<file path="src/rtl/oam_dma_pkg.sv">
`default_nettype none
// ============================================================================
// Module      : oam_dma_pkg
// Description : Shared types and constants for the OAM DMA controller.
//               Holds the controller state encoding, transfer length,
//               trigger register address, and the echo-page fold helper.
//               The helper is only used when OAM_DMA_ECHO_FOLD_EN is defined.
// Revision    : 1.0 - initial release
// ============================================================================
package oam_dma_pkg;

    typedef enum logic [1:0] {
        IDLE  = 2'd0,
        ARM   = 2'd1,
        RUN   = 2'd2,
        ARM_R = 2'd3
    } dma_state_t;

    localparam int          DMA_LEN_C    = 160;
    localparam logic [15:0] DMA_REG_C    = 16'hFF46;
    localparam logic [2:0]  VRAM_PAGE_HI = 3'b100;
    localparam logic [1:0]  PH_LAST      = 2'd3;
    localparam logic [7:0]  ECHO_BASE    = 8'hE0;

    // Pages E0-FF mirror C0-DF; clearing bit 5 maps the echo page onto WRAM.
    function automatic logic [7:0] echo_fold(input logic [7:0] page);
        return (page >= ECHO_BASE) ? (page & 8'hDF) : page;
    endfunction

endpackage
`default_nettype wire

</file>
<file path="src/rtl/oam_dma_phase.sv">
`default_nettype none
// ============================================================================
// Module      : oam_dma_phase
// Description : Free-running 2-bit dot phase within the machine cycle.
//               Decodes the machine-cycle boundary and the write-strobe lead.
// Ports       : clk_i          dot clock
//               nreset_i       asynchronous active-low reset
//               wrap_o         ph==3; the coming edge is the M-cycle boundary
//               strobe_next_o  ph==2; the coming edge enters the strobe phase
// Revision    : 1.0 - initial release
// ============================================================================
module oam_dma_phase
    import oam_dma_pkg::*;
(
    input  logic clk_i,
    input  logic nreset_i,
    output logic wrap_o,
    output logic strobe_next_o
);

    logic [1:0] ph_q;

    always_ff @(posedge clk_i or negedge nreset_i) begin
        if (!nreset_i) begin
            ph_q <= 2'd0;
        end else begin
            ph_q <= ph_q + 2'd1;
        end
    end

    assign wrap_o        = (ph_q == PH_LAST);
    assign strobe_next_o = (ph_q == (PH_LAST - 2'd1));

endmodule
`default_nettype wire

</file>
<file path="src/rtl/oam_dma_ctrl.sv">
`default_nettype none
// ============================================================================
// Module      : oam_dma_ctrl
// Description : OAM DMA sequencer. A CPU write to DMA_REG copies DMA_LEN
//               bytes from page {d,00} into OAM, one byte per machine cycle,
//               and claims the OAM address bus while the copy runs.
// Ports       : clk, nreset        dot clock, async active-low reset
//               cpu_wr, a, d       CPU write strobe, address, data
//               reg_q              trigger register readback
//               dma_run            transfer active (bus owned)
//               dma_a              source address {src_act, idx}
//               oam_addr_ndma      active-low DMA address enable
//               vram_to_oam        source page lies in 80-9F
//               oam_nwr            active-low OAM write strobe
//               dma_done           one-clk pulse after the final byte
// Config      : OAM_DMA_ECHO_FOLD_EN - fold source pages E0-FF onto C0-DF
// Revision    : 1.0 - initial release
// ============================================================================
module oam_dma_ctrl
    import oam_dma_pkg::*;
#(
    parameter int          DMA_LEN = DMA_LEN_C,
    parameter logic [15:0] DMA_REG = DMA_REG_C
) (
    input  logic        clk,
    input  logic        nreset,
    input  logic        cpu_wr,
    input  logic [15:0] a,
    input  logic [7:0]  d,
    output logic [7:0]  reg_q,
    output logic        dma_run,
    output logic [15:0] dma_a,
    output logic        oam_addr_ndma,
    output logic        vram_to_oam,
    output logic        oam_nwr,
    output logic        dma_done
);

    localparam logic [7:0] LAST_IDX = 8'(DMA_LEN - 1);

    logic       wrap;
    logic       strobe_next;

    dma_state_t state_q, state_d;
    logic [7:0] src_pend_q, src_pend_d;
    logic [7:0] src_act_q, src_act_d;
    logic [7:0] idx_q, idx_d;
    logic [7:0] reg_d;
    logic       start_req_q, start_req_d;
    logic       cnt_q, cnt_d;          // one boundary already seen since (re)arm
    logic       run_d, nwr_d, vram_d, done_d;

    logic       w_wr;
    logic       w_last;
    logic [7:0] w_idx_step;
    logic [7:0] w_src_load;

    oam_dma_phase u_phase (
        .clk_i         (clk),
        .nreset_i      (nreset),
        .wrap_o        (wrap),
        .strobe_next_o (strobe_next)
    );

    assign w_wr       = cpu_wr && (a == DMA_REG);
    assign w_last     = (idx_q == LAST_IDX);
    assign w_idx_step = w_last ? 8'd0 : (idx_q + 8'd1);

`ifdef OAM_DMA_ECHO_FOLD_EN
    assign w_src_load = echo_fold(src_pend_q);
`else
    assign w_src_load = src_pend_q;
`endif

    // The arming delay counts M-cycle boundaries starting with the edge that
    // arms (or re-arms); the second one counted loads the new transfer. That
    // gives 5-8 clk from an idle write, and exactly one M-cycle of gap when a
    // write lands on the final byte's boundary.
    always_comb begin
        state_d     = state_q;
        src_pend_d  = src_pend_q;
        src_act_d   = src_act_q;
        idx_d       = idx_q;
        reg_d       = reg_q;
        start_req_d = start_req_q;
        cnt_d       = cnt_q;
        done_d      = 1'b0;

        if (w_wr) begin
            src_pend_d = d;
            reg_d      = d;
        end

        case (state_q)
            IDLE: begin
                if (start_req_q) begin
                    state_d     = ARM;
                    start_req_d = 1'b0;
                    cnt_d       = wrap;
                end else if (w_wr) begin
                    start_req_d = 1'b1;
                end
            end
            ARM: begin
                if (w_wr) begin
                    cnt_d = wrap;
                end else if (wrap) begin
                    if (cnt_q) begin
                        src_act_d = w_src_load;
                        idx_d     = 8'd0;
                        state_d   = RUN;
                    end else begin
                        cnt_d = 1'b1;
                    end
                end
            end
            RUN: begin
                if (wrap) begin
                    idx_d = w_idx_step;
                end
                if (wrap && w_last) begin
                    done_d  = 1'b1;
                    state_d = w_wr ? ARM : IDLE;
                end else if (w_wr) begin
                    state_d = ARM_R;
                end
                if (w_wr) begin
                    cnt_d = wrap;
                end
            end
            ARM_R: begin
                // Old transfer keeps stepping (no done pulse) until reload.
                if (wrap) begin
                    idx_d = w_idx_step;
                end
                if (w_wr) begin
                    cnt_d = wrap;
                end else if (wrap) begin
                    if (cnt_q) begin
                        src_act_d = w_src_load;
                        idx_d     = 8'd0;
                        state_d   = RUN;
                    end else begin
                        cnt_d = 1'b1;
                    end
                end
            end
            default: state_d = IDLE;
        endcase

        run_d  = (state_d == RUN) || (state_d == ARM_R);
        // Strobe is registered one edge early so it is low for all of ph 3.
        nwr_d  = !(run_d && strobe_next);
        vram_d = run_d && (src_act_d[7:5] == VRAM_PAGE_HI);
    end

    always_ff @(posedge clk or negedge nreset) begin
        if (!nreset) begin
            state_q     <= IDLE;
            src_pend_q  <= 8'hFF;
            src_act_q   <= 8'hFF;
            idx_q       <= 8'd0;
            reg_q       <= 8'hFF;
            start_req_q <= 1'b0;
            cnt_q       <= 1'b0;
            dma_run     <= 1'b0;
            oam_nwr     <= 1'b1;
            vram_to_oam <= 1'b0;
            dma_done    <= 1'b0;
        end else begin
            state_q     <= state_d;
            src_pend_q  <= src_pend_d;
            src_act_q   <= src_act_d;
            idx_q       <= idx_d;
            reg_q       <= reg_d;
            start_req_q <= start_req_d;
            cnt_q       <= cnt_d;
            dma_run     <= run_d;
            oam_nwr     <= nwr_d;
            vram_to_oam <= vram_d;
            dma_done    <= done_d;
        end
    end

    assign dma_a         = {src_act_q, idx_q};
    assign oam_addr_ndma = ~dma_run;

endmodule
`default_nettype wire

</file>
<file path="config.mk">
export PLATFORM = asap7
export DESIGN_NAME = oam_dma_ctrl
export DESIGN_NICKNAME = d
export VERILOG_FILES = /design/src/rtl/oam_dma_pkg.sv /design/src/rtl/oam_dma_phase.sv /design/src/rtl/oam_dma_ctrl.sv
export SDC_FILE = /design/constraint.sdc
export NUM_CORES = 1
export LEC_CHECK = 0
export BUFFER_PORTS_ARGS = -buffer_cell BUFx4_ASAP7_75t_R
export CORE_UTILIZATION = 52
export CORNER = TC
export DETAILED_ROUTE_END_ITERATION = 7
export GPL_TIMING_DRIVEN = 1
export PLACE_DENSITY = 0.82
export SYNTH_ARGS = -nofsm -noshare
export SYNTH_HDL_FRONTEND = slang
export SYNTH_HIERARCHICAL = 1
export SYNTH_MINIMUM_KEEP_SIZE = 0
export SYNTH_SLANG_ARGS = --single-unit
export TNS_END_PERCENT = 50
</file>
<file path="constraint.sdc">
# times in ps, capacitances in fF
create_clock -name clk -period 350 [get_ports clk]
set_input_delay 87.5 -clock clk [delete_from_list [all_inputs] [get_ports clk]]
set_output_delay 87.5 -clock clk [all_outputs]
set_load 1 [all_outputs]
</file>
== After elaboration in Yosys (flattened, before gate mapping) ==
Cells that the tools add are included.
Cells by class
  bitwise operators: 2
  muxes and demuxes: 30
  equal/unequal tests: 16
  reductions and logical operators: 12
  add/subtract/negate cells: 2
Operators with widths (number)
  8-bit 2-to-1 mux: 12
  8-bit one-hot mux with 3 select lines: 1
  16-bit == test, second input constant: 1
  2-bit == test, second input constant: 6
  2-bit 2-to-1 mux: 6
  2-bit inequality test, second input constant: 5
  1-bit 2-to-1 mux: 9
  8-bit by 1-bit adder with 8-bit output, second input constant: 1
  8-bit == test, second input constant: 1
  4-bit AND reduction: 2
  2-bit one-hot mux with 3 select lines: 1
  1-bit logical AND: 4
  3-bit == test, second input constant: 1
  3-bit by 1-bit inequality test with 1-bit output, second input constant: 1
  1-bit one-hot mux with 3 select lines: 1
  3-bit AND reduction: 1
  3-bit nonzero test: 1
  2-bit by 1-bit adder with 2-bit output, second input constant: 1
  2-bit by 1-bit == test with 1-bit output, second input constant: 1
  2-bit zero test: 1
  1-bit inverter: 2
  2-bit OR reduction: 1
  1-bit zero test: 1
  1-bit logical OR: 1
Word-level totals
  output and inout port bits: 29
  flip-flop bits (word level): 34

== Depth between registers and ports, before layout ==
Gate-level depths: netlist of run 1.
  depth in word-level cells: 9
  depth in mapped cells: 7
  gate-level depth less buffers: 6

== By module ==
Netlist of run 1, hierarchy kept.
By module, submodules not included
  oam_dma_ctrl: cells each 166, area each 22.847 um^2, instances 1
  oam_dma_phase: cells each 7, area each 1.196 um^2, instances 1

== Worst setup path after synthesis of run 1 ==
No wires, ideal clock.
  path type: register to register
  from: reg u_phase.ph_q[0]
  to: reg idx_q[7]
  slack: 71.0 ps
  stages on the path, launching flop included: 7
  required time: 323.8 ps
  clock period less this slack: 279.0 ps
  arrival: 252.7 ps
  cells stage by stage: DFFASRHQNx1 > NOR2x1 > INVx1 > OR5x1 > OR4x1 > AO21x1 > AOI21x1
On the way
  longest elaborated chain between the ends: 6
Ends and longest elaborated chain
  start: declaration: line oam_dma_phase.sv:21  | logic [1:0] ph_q;
  start signal: assignment: line oam_dma_phase.sv:27  | ph_q <= ph_q + 2'd1;
  2-bit == test *: line oam_dma_phase.sv:31  | assign wrap_o = (ph_q == PH_LAST);
  named net wrap: line oam_dma_ctrl.sv:41  | logic wrap;
  8-bit 2-to-1 mux: line oam_dma_ctrl.sv:133  | if (wrap) begin
  8-bit 2-to-1 mux: line oam_dma_ctrl.sv:139  | if (cnt_q) begin
  8-bit 2-to-1 mux: line oam_dma_ctrl.sv:138  | end else if (wrap) begin
  8-bit 2-to-1 mux: line oam_dma_ctrl.sv:136  | if (w_wr) begin
  8-bit one-hot mux with 3 select lines: line oam_dma_ctrl.sv:94  | case (state_q)
  end signal: assignment: line oam_dma_ctrl.sv:174  | idx_q <= idx_d;
  end: declaration: line oam_dma_ctrl.sv:47  | logic [7:0] idx_q, idx_d;
Mark *: on every way through the listed nets, which the timed path passes. The rest lies on a longest branch.
A chain may end at the register's enable or synchronous reset.

== Worst setup path after layout of run 1 ==
  from: reg dma_run
  to: out dma_run
RTL lines
  start: declaration: line oam_dma_ctrl.sv:31  | output logic dma_run,
  start signal: assignment: line oam_dma_ctrl.sv:178  | dma_run <= run_d;
No word-level cell between the ends.

==> results of run 1 <==
critical path: cells and delay by family, from the launching register on:
kind	cells	cell delay [ps]
DFF	1	95
buffers and inverters	2	79
cells by family (layout without fill, tap and decap cells):
group           count (synthesis)  count (layout)
buf+inv                        43             104
compound gates                 42              42
flops                          33              33
xor+xnor                        2               2
simple gates                   51              51
other cells                     2              33
layer usage:
layer	wire [µm]	GRT usage, %	up-vias	share of wire (%)
M7	0	0	-	0
M6	0	0	0	0
M5	27	3.93	0	6.2
M4	53	3.54	32	12
M3	197	13.4	125	45
M2	155	16.0	925	36
M1	-	-	706	-
cell usage after synthesis (2+ instances only):
cell type,number,share of area (%)
AND2x2,2,0.73
AND3x1,7,2.5
AND4x1,6,2.5
AO21x1,14,5.1
AOI21x1,4,1.9
BUFx2,3,0.91
BUFx3,3,1.1
DFFASRHQNx1,33,52
INVx1,36,6.5
NAND2x1,15,5.5
NOR2x1,6,2.2
OA211x2,2,0.97
OA21x2,21,8.9
OR2x2,3,1.1
OR3x1,4,1.5
OR4x1,4,1.7
OR5x1,2,0.97
TIEHIx1,2,0.36
power by group through the flow:
| stage | registers [mW] | logic [mW] | clock network (mW) |
|---|---|---|---|
| 4_1_cts | 0.0738 | 0.0135 | 0.0785 |
| 5_1_grt | 0.0737 | 0.0143 | 0.0814 |
| 6_report | 0.0738 | 0.0135 | 0.0775 |
| 3_5_place_dp | 0.0764 | 0.0135 | 0 |
| 2_1_floorplan | 0.0764 | 0.00293 | 0 |
| 3_3_place_gp | 0.0764 | 0.0134 | 0 |
state kept, by name (all words and copies together) (netlist names):
register and flops:
idx_q 8, src_act_q 8, src_pend_q 8, u_phase/ph_q 2, cnt_q 1, dma_done 1, dma_run 1, oam_nwr 1
start_req_q 1, state_q 1, vram_to_oam 1
final cells by class:
cell class | count | area share, %
inverter | 36 | 4.76
tap | 48 | 4.23
multi-input combinational | 95 | 28.0
timing repair buffer | 60 | 18.3
tie | 33 | 4.37
sequential | 33 | 37.8
clock buffer | 8 | 2.56
worst max path at each step:
stage / startpoint / to / slack (ps) / cells after the start
6_report: dma_run / dma_run / 36 / 2
5_1_grt: dma_run / dma_run / 21 / 2
4_1_cts: dma_run / dma_run / 33 / 2
3_5_place_dp: a[5] / src_act_q[2] / 35 / 7
3_3_place_gp: a[5] / src_act_q[6] / 39 / 7
2_1_floorplan: u_phase/ph_q[0] / idx_q[7] / 71 / 6
per-stage QoR:
stage	power, mW	area [µm²]	utilization, %
floorplan	0.0793	25.4	-
global placement	0.0898	32.2	73.7
detailed placement	0.0899	32.2	73.7
CTS	0.166	33.1	75.6
global route	0.169	33.1	75.6
finish	0.165	33.1	75.6
cells in the final DEF (no fill, tap or decap):
cell / count
AND2x2: 2
AND3x1: 7
AND4x1: 6
AND4x2: 1
AND5x1: 1
AO21x1: 14
AOI21x1: 4
BUFx10: 2
BUFx2: 6
BUFx3: 5
BUFx4: 55
DFFASRHQNx1: 33
INVx1: 36
NAND2x1: 15
NOR2x1: 6
OA211x2: 2
OA21x2: 21
OAI21x1: 1
OR2x2: 3
OR3x1: 4
OR4x1: 4
OR5x1: 2
TIEHIx1: 33
XNOR2x2: 1
XOR2x1: 1
==> metrics.cfg, run 1 <==
[run_status]
status=finished, final reports clean

[synthesis]
synthArstFlopShare_pct=100
yosysSeqAreaShare_pct=52.0
synth-simple-area-share_pct=19.6
synthFlopType=DFFASRHQNx1
synth-seq-cells=33
synth.distinct_cells=24
syn_avg_cell_area_um2=0.139
synth_comb_area_leader=simple AND/OR/NAND/NOR gates
synth_compound_area_share_pct=17.4
synthAdderAreaFrac_pct=0
syn_inst=173
ys_warn_count=33
syn_area_um2=24.0
synth-xor-area-share_pct=1.39

[cts]
postCtsSetupBuffers=0
cts.sinks=33
clk_pin_slew_ps=30
cts_tree=built
cts_buffers=5
clockBufferDepth=2
htreeDepth=2
holdBufCountCts=0
root_buffer=BUFx2
cts_resized=0
clk_latency_ps=51

[floorplan]
core_area_um2=43.7
row_count=24
die_area_um2=77.4
initial_core_util_pct=55.0
die_h_um=8.80
chipWidth_um=8.80
ios=56

[critical_path]
worstPathCellList=INVx1, BUFx4
reg2reg_depth=6
worstPathArrival_ps=226
worstPathRequired_ps=263
path_max_fanout=11
path_class=register to output pin
crit_path_top_delay_cell=DFFASRHQNx1
timing.rr.end=src_act_q[2]
start_kind=register
end_kind=output pin
rr_startpoint=u_phase/ph_q[0]
ff2ff_setup_slack_ps=55
cpPeakStageDelay_ps=95

[sta]
drv_slew=0
slew_headroom_pct=70.8
setup_viol_count_final=0
finClkSkew_ps=4.53
worst_slack_ps=36.1
hold_ws_ps=47.1
rsz0062_at_grt=false
timing.final.crit_share_pct=89.7
min_period_ps=314
fmax_ghz=3.19
finalHoldViolCount=0
tightest_slew_ps=93.5
setup_tns_ps=0

[layout]
seqCellArea_um2=12.5
nFillCells=220
multiInputGateArea_um2=9.24
area_growth_pct=37.5
nets=291
stdcell_count=313
drive_above_1_share_pct=37.0
n_antenna_cell=0

[power]
clkPwrFrac_pct=47.0
switching_power_mw=0.0428
switching_share_pct=25.9
irDropWorstVdd_mv=1.42
share_comb_of_total_power_pct=8.2
p_leak_nw=31.5
internal_power_mw=0.122
pwr-share-seq_pct=44.8
p_per_area_mw_per_mm2=4980

[global_routing]
grt_pass1_wl_um=723
grt_max_degree=34
grt_pass1_vias=1611
overflow=0
grt.total_usage_pct=7.43

[drt]
wl_per_cell_um=1.38
drc=0
routed_via_density=5.71
routed_wl_um=433
first_pass_iters=3
drt_iter0_drc=36
vias=1788
drtAntennaViolNets=0

[hold_path]
hp-class=input port to asynchronous set/reset pin

[placed_design]
dp_hpwl_um=349
port-buffer-count=55
place_inst=305
dp_slack_ps=35.3
place.gp.congestion=0.490

[run]
cap_violations=0

Power figures use the tool's default switching activity.
==> inputs of run 2 (changes only) <==
--- a/config.mk
+++ b/config.mk
@@ -6,11 +6,13 @@
 export NUM_CORES = 1
 export LEC_CHECK = 0
 export BUFFER_PORTS_ARGS = -buffer_cell BUFx4_ASAP7_75t_R
-export CORE_UTILIZATION = 52
+export CELL_PAD_IN_SITES_DETAIL_PLACEMENT = 1
+export CELL_PAD_IN_SITES_GLOBAL_PLACEMENT = 2
+export CORE_UTILIZATION = 33
 export CORNER = TC
 export DETAILED_ROUTE_END_ITERATION = 7
 export GPL_TIMING_DRIVEN = 1
-export PLACE_DENSITY = 0.82
+export PLACE_DENSITY = 0.81
 export SYNTH_ARGS = -nofsm -noshare
 export SYNTH_HDL_FRONTEND = slang
 export SYNTH_HIERARCHICAL = 1
==> metrics.cfg, run 2 (synthesis gave the netlist of run 1 again) <==
[run_status]
status=finished, final reports clean

[global_routing]
overflow=0  ; unchanged
grt_max_degree=34  ; unchanged
grt_pass1_vias=1822  ; +13%
grt_pass1_wl_um=838  ; +16%
grt.total_usage_pct=5.96  ; -1.5 points

[floorplan]
die_h_um=10.5  ; +20%
core_area_um2=71.0  ; +62%
ios=56  ; unchanged
chipWidth_um=10.5  ; +20%
die_area_um2=111  ; +43%
initial_core_util_pct=33.9  ; -21 points
row_count=31  ; +29%

[hold_path]
hp-class=input port to asynchronous set/reset pin

[power]
irDropWorstVdd_mv=1.16  ; -18%
clkPwrFrac_pct=48.8  ; +1.8 points
share_comb_of_total_power_pct=8.0  ; -0.2 points
p_leak_nw=31.6  ; +0.30%
pwr-share-seq_pct=43.3  ; -1.5 points
switching_power_mw=0.0441  ; +3.2%
p_per_area_mw_per_mm2=5080  ; +2.0%
internal_power_mw=0.126  ; +3.5%
switching_share_pct=25.9  ; -0.057 points

[cts]
cts_tree=built
cts_buffers=5  ; unchanged
holdBufCountCts=0  ; unchanged
clockBufferDepth=2  ; unchanged
clk_pin_slew_ps=30  ; about the same
cts.sinks=33  ; unchanged
htreeDepth=2  ; unchanged
cts_resized=0  ; unchanged
postCtsSetupBuffers=0  ; unchanged
root_buffer=BUFx2
clk_latency_ps=52  ; about the same

[layout]
drive_above_1_share_pct=37.0  ; unchanged
reg_top3=idx_q (8), src_act_q (8), src_pend_q (8)
final_common_cell=BUFx4
design_area_um2=33.5  ; +1.5%
area_growth_pct=39.5
nets=291  ; unchanged
layout_common_cells=BUFx4, INVx1, DFFASRHQNx1, TIEHIx1, OA21x2
n_antenna_cell=0  ; unchanged

[drt]
drt_iter0_drc=18  ; -50%
routed_wl_um=511  ; +18%
vias=1810  ; +1.2%
drc=0  ; unchanged
wl_per_cell_um=1.56  ; +13%
wl_m4_um=43  ; -19%
drtAntennaViolNets=0  ; unchanged
first_pass_iters=3  ; unchanged
drt-m2-wl_um=193  ; +25%
wl_m3_um=240  ; +22%
routed_via_density=5.54  ; -3.1%

[sta]
drv_slew=0  ; unchanged
finalHoldViolCount=0  ; unchanged
min_period_ps=305  ; -8.58 ps
finClkSkew_ps=4.26  ; -0.264 ps
tightest_slew_ps=97.8  ; +4.36 ps
setup_tns_ps=0  ; unchanged
timing.final.crit_share_pct=87.2  ; -2.5 points
slew_headroom_pct=69.4  ; -1.4 points
fmax_ghz=3.27  ; +2.8%
rsz0062_at_grt=false
setup_viol_count_final=0  ; unchanged

[run]
cap_violations=0  ; unchanged

[critical_path]
start_kind=register
end_kind=register
worstPathArrival_ps=344  ; +117 ps
path_class=register to register
path_max_fanout=16  ; +5
worstPathRequired_ps=389  ; +126 ps

[placed_design]
dpl_cell_area_um2=32.6  ; +1.3%
place.gp.congestion=0.563  ; +15%
dp_hpwl_um=408  ; +17%
port-buffer-count=55  ; unchanged

## run 2: cell type report
cell class / instances / area, µm²
fill: 494 / 37.4
tap: 62 / 1.81
clock buffer: 8 / 0.919
tie: 33 / 1.44
multi-input combinational: 95 / 9.24
sequential: 33 / 12.5
inverter: 36 / 1.57
timing repair buffer: 60 / 6.05
## run 2: routing by layer
layer  part of all wire [%]  track usage, %
M2                       38            12.2
M3                       47            11.3
M4                      8.4            2.79
M5                      6.5            3.06
M6                        0               0
M7                        0               0
## run 2: power by group through the flow
stage / registers (mW) / logic, mW / clock network (mW)
after floorplan: 0.0764 / 0.00293 / 0
after detailed placement: 0.0764 / 0.0136 / 0
final: 0.0738 / 0.0136 / 0.0831
after global routing: 0.0737 / 0.0145 / 0.0877
after global placement: 0.0764 / 0.0136 / 0
after CTS: 0.0738 / 0.0136 / 0.0846
## run 2: final timing paths
check / startpoint / end / slack (ps) / depth (start not counted)
max: u_phase/ph_q[0] / vram_to_oam / 45 / 7
max in group asynchronous: nreset / src_pend_q[6] / 244 / 1
min: nreset / idx_q[6] / 47 / 1
min reg2reg: u_phase/ph_q[0] / u_phase/ph_q[0] / 61 / 0
min in group clk: d[5] / src_pend_q[5] / 60 / 2
max reg2reg: u_phase/ph_q[0] / vram_to_oam / 45 / 7
## run 2: worst max-delay path: stages, from the launching register on
cell and delay (ps):
DFFASRHQNx1 81, NOR2x1 32, INVx1 24, OR3x1 38
AOI21x1 20, BUFx3 39, AND4x1 36, OA21x2 22
## run 2: metrics by stage
stage | std cells | power (mW) | utilization, % | hold WS (ps) | setup slack, ps
CTS | 327 | 0.172 | 47.3 | 48.3 | 42.5
finish | 327 | 0.171 | 47.3 | 46.9 | 44.7
global placement | 319 | 0.0900 | 46.0 | 59.3 | 38.3
global route | 327 | 0.176 | 47.3 | 46.9 | 31.0
floorplan | 204 | 0.0793 | - | 57.0 | 71.0
detailed placement | 319 | 0.0900 | 46.0 | 60.0 | 37.0
==> inputs of run 3 (changes only) <==
--- a/config.mk
+++ b/config.mk
@@ -6,13 +6,11 @@
 export NUM_CORES = 1
 export LEC_CHECK = 0
 export BUFFER_PORTS_ARGS = -buffer_cell BUFx4_ASAP7_75t_R
-export CELL_PAD_IN_SITES_DETAIL_PLACEMENT = 1
-export CELL_PAD_IN_SITES_GLOBAL_PLACEMENT = 2
-export CORE_UTILIZATION = 33
+export CORE_UTILIZATION = 47
 export CORNER = TC
 export DETAILED_ROUTE_END_ITERATION = 7
 export GPL_TIMING_DRIVEN = 1
-export PLACE_DENSITY = 0.81
+export PLACE_DENSITY = 0.75
 export SYNTH_ARGS = -nofsm -noshare
 export SYNTH_HDL_FRONTEND = slang
 export SYNTH_HIERARCHICAL = 1
==> metrics.cfg, run 3 (synthesis gave the netlist of run 1 again) <==
[critical_path]
worstPathArrival_ps=229  ; -115 ps
ff2ff_setup_slack_ps=50  ; +5 ps
reg2reg_depth=6  ; -1
path_class=register to output pin
start_kind=register
end_kind=output pin
rr_startpoint=u_phase/ph_q[0]
worstPathRequired_ps=263  ; -126 ps
path_max_fanout=11  ; -5
timing.rr.end=idx_q[7]

[cts]
cts.sinks=33  ; unchanged
postCtsSetupBuffers=0  ; unchanged
cts_tree=built
root_buffer=BUFx2
clk_pin_slew_ps=29  ; -2 ps
clk_latency_ps=50  ; about the same
cts_buffers=5  ; unchanged
cts_resized=0  ; unchanged
clockBufferDepth=2  ; unchanged
holdBufCountCts=0  ; unchanged
htreeDepth=2  ; unchanged

[drt]
drc=0  ; unchanged
drt_iter0_drc=35  ; +17
drtAntennaViolNets=0  ; unchanged
wl_per_cell_um=1.46  ; -6.5%
routed_wl_um=459  ; -10%
first_pass_iters=3  ; unchanged
routed_via_density=5.78  ; +4.4%
vias=1815  ; +0.28%

[layout]
drive_above_1_share_pct=36.3  ; -0.72 points
nets=289  ; -0.69%
design_area_um2=32.8  ; -2.3%
reg_top3=idx_q (8), src_act_q (8), src_pend_q (8)
final_common_cell=BUFx4
area_growth_pct=36.3
final_core_util_pct=66.0  ; +19 points
n_antenna_cell=0  ; unchanged
layout_common_cells=BUFx4, INVx1, DFFASRHQNx1, TIEHIx1, OA21x2
stdcell_count=314  ; -4.0%

[run]
cap_violations=0  ; unchanged

[floorplan]
die_h_um=9.15  ; -13%
chipWidth_um=9.15  ; -13%
initial_core_util_pct=48.4  ; +15 points
row_count=26  ; -16%
core_area_um2=49.7  ; -30%
die_area_um2=83.8  ; -25%
ios=56  ; unchanged

[global_routing]
grt_max_degree=34  ; unchanged
grt_pass1_vias=1705  ; -6.4%
grt.total_usage_pct=7.05  ; +1.1 points
overflow=0  ; unchanged
grt_pass1_wl_um=766  ; -8.6%

[hold_path]
hp-class=input port to asynchronous set/reset pin

[placed_design]
place_inst=307  ; -3.8%
dpl_cell_area_um2=32.2  ; -1.4%
port-buffer-count=55  ; unchanged
dp_hpwl_um=359  ; -12%
dp_slack_ps=25.6  ; -11.4 ps
place.gp.congestion=0.546  ; -3.1%

[sta]
tightest_slew_ps=106  ; +8.47 ps
drv_slew=0  ; unchanged
hold_ws_ps=46.2  ; -0.765 ps
fmax_ghz=3.16  ; -3.6%
min_period_ps=317  ; +11.4 ps
finalHoldViolCount=0  ; unchanged
rsz0062_at_grt=false
worst_slack_ps=33.2  ; -11.4 ps
timing.final.crit_share_pct=90.5  ; +3.3 points
slew_headroom_pct=66.8  ; -2.6 points
finClkSkew_ps=4.31  ; +0.0465 ps
setup_tns_ps=0  ; unchanged
setup_viol_count_final=0  ; unchanged

[power]
p_per_area_mw_per_mm2=4550  ; -11%
p_leak_nw=30.7  ; -2.8%
fin_total_pwr_mw=0.149  ; -13%
irDropWorstVdd_mv=1.16  ; about the same

[run_status]
status=finished, final reports clean

-- run 3: changes by cell type in the layout (fill, tap and decap cells not counted) --
cell / before / now
BUFx10: 1 / 0
BUFx2: 5 / 6
BUFx3: 5 / 3
BUFx8: 2 / 1
-- run 3: final cells by class --
class / instances / area [µm²]
Tap cell: 52 / 1.52
Clock buffer: 7 / 0.612
Fill cell: 289 / 16.9
Inverter: 36 / 1.57
Sequential cell: 33 / 12.5
Tie cell: 33 / 1.44
Multi-Input combinational cell: 95 / 9.24
Timing Repair Buffer: 58 / 5.88
-- run 3: worst max-delay path, cell delays in order (launching register included) --
cell,delay [ps]
DFFASRHQNx1,96
INVx1,45
BUFx4,37
-- run 3: worst max-delay path by stage --
stage | from | end
finish | dma_run | dma_run
global placement | a[10] | vram_to_oam
CTS | dma_run | dma_run
global route | dma_run | dma_run
detailed placement | a[10] | vram_to_oam
floorplan | u_phase/ph_q[0] | idx_q[7]
-- run 3: report_power, final --
part | internal (mW) | total [mW] | leakage [nW] | switching, mW
logic | 0.00720 | 0.0136 | 24.5 | 0.00638
registers | 0.0738 | 0.0739 | 5.52 | 0.0000747
clock network | 0.0269 | 0.0616 | 0.648 | 0.0347
total | 0.108 | 0.149 | 30.7 | 0.0412
-- run 3: metal layers --
metal / vias to the layer above / routed length, µm / share of wire, % / track usage [%]
M4: 35 / 47 / 10 / 3.45
M3: 121 / 226 / 49 / 13.8
M7: - / 0 / 0 / 0
M1: 701 / - / - / -
M6: 0 / 0 / 0 / 0
M2: 958 / 161 / 35 / 14.2
M5: 0 / 24 / 5.2 / 3.15
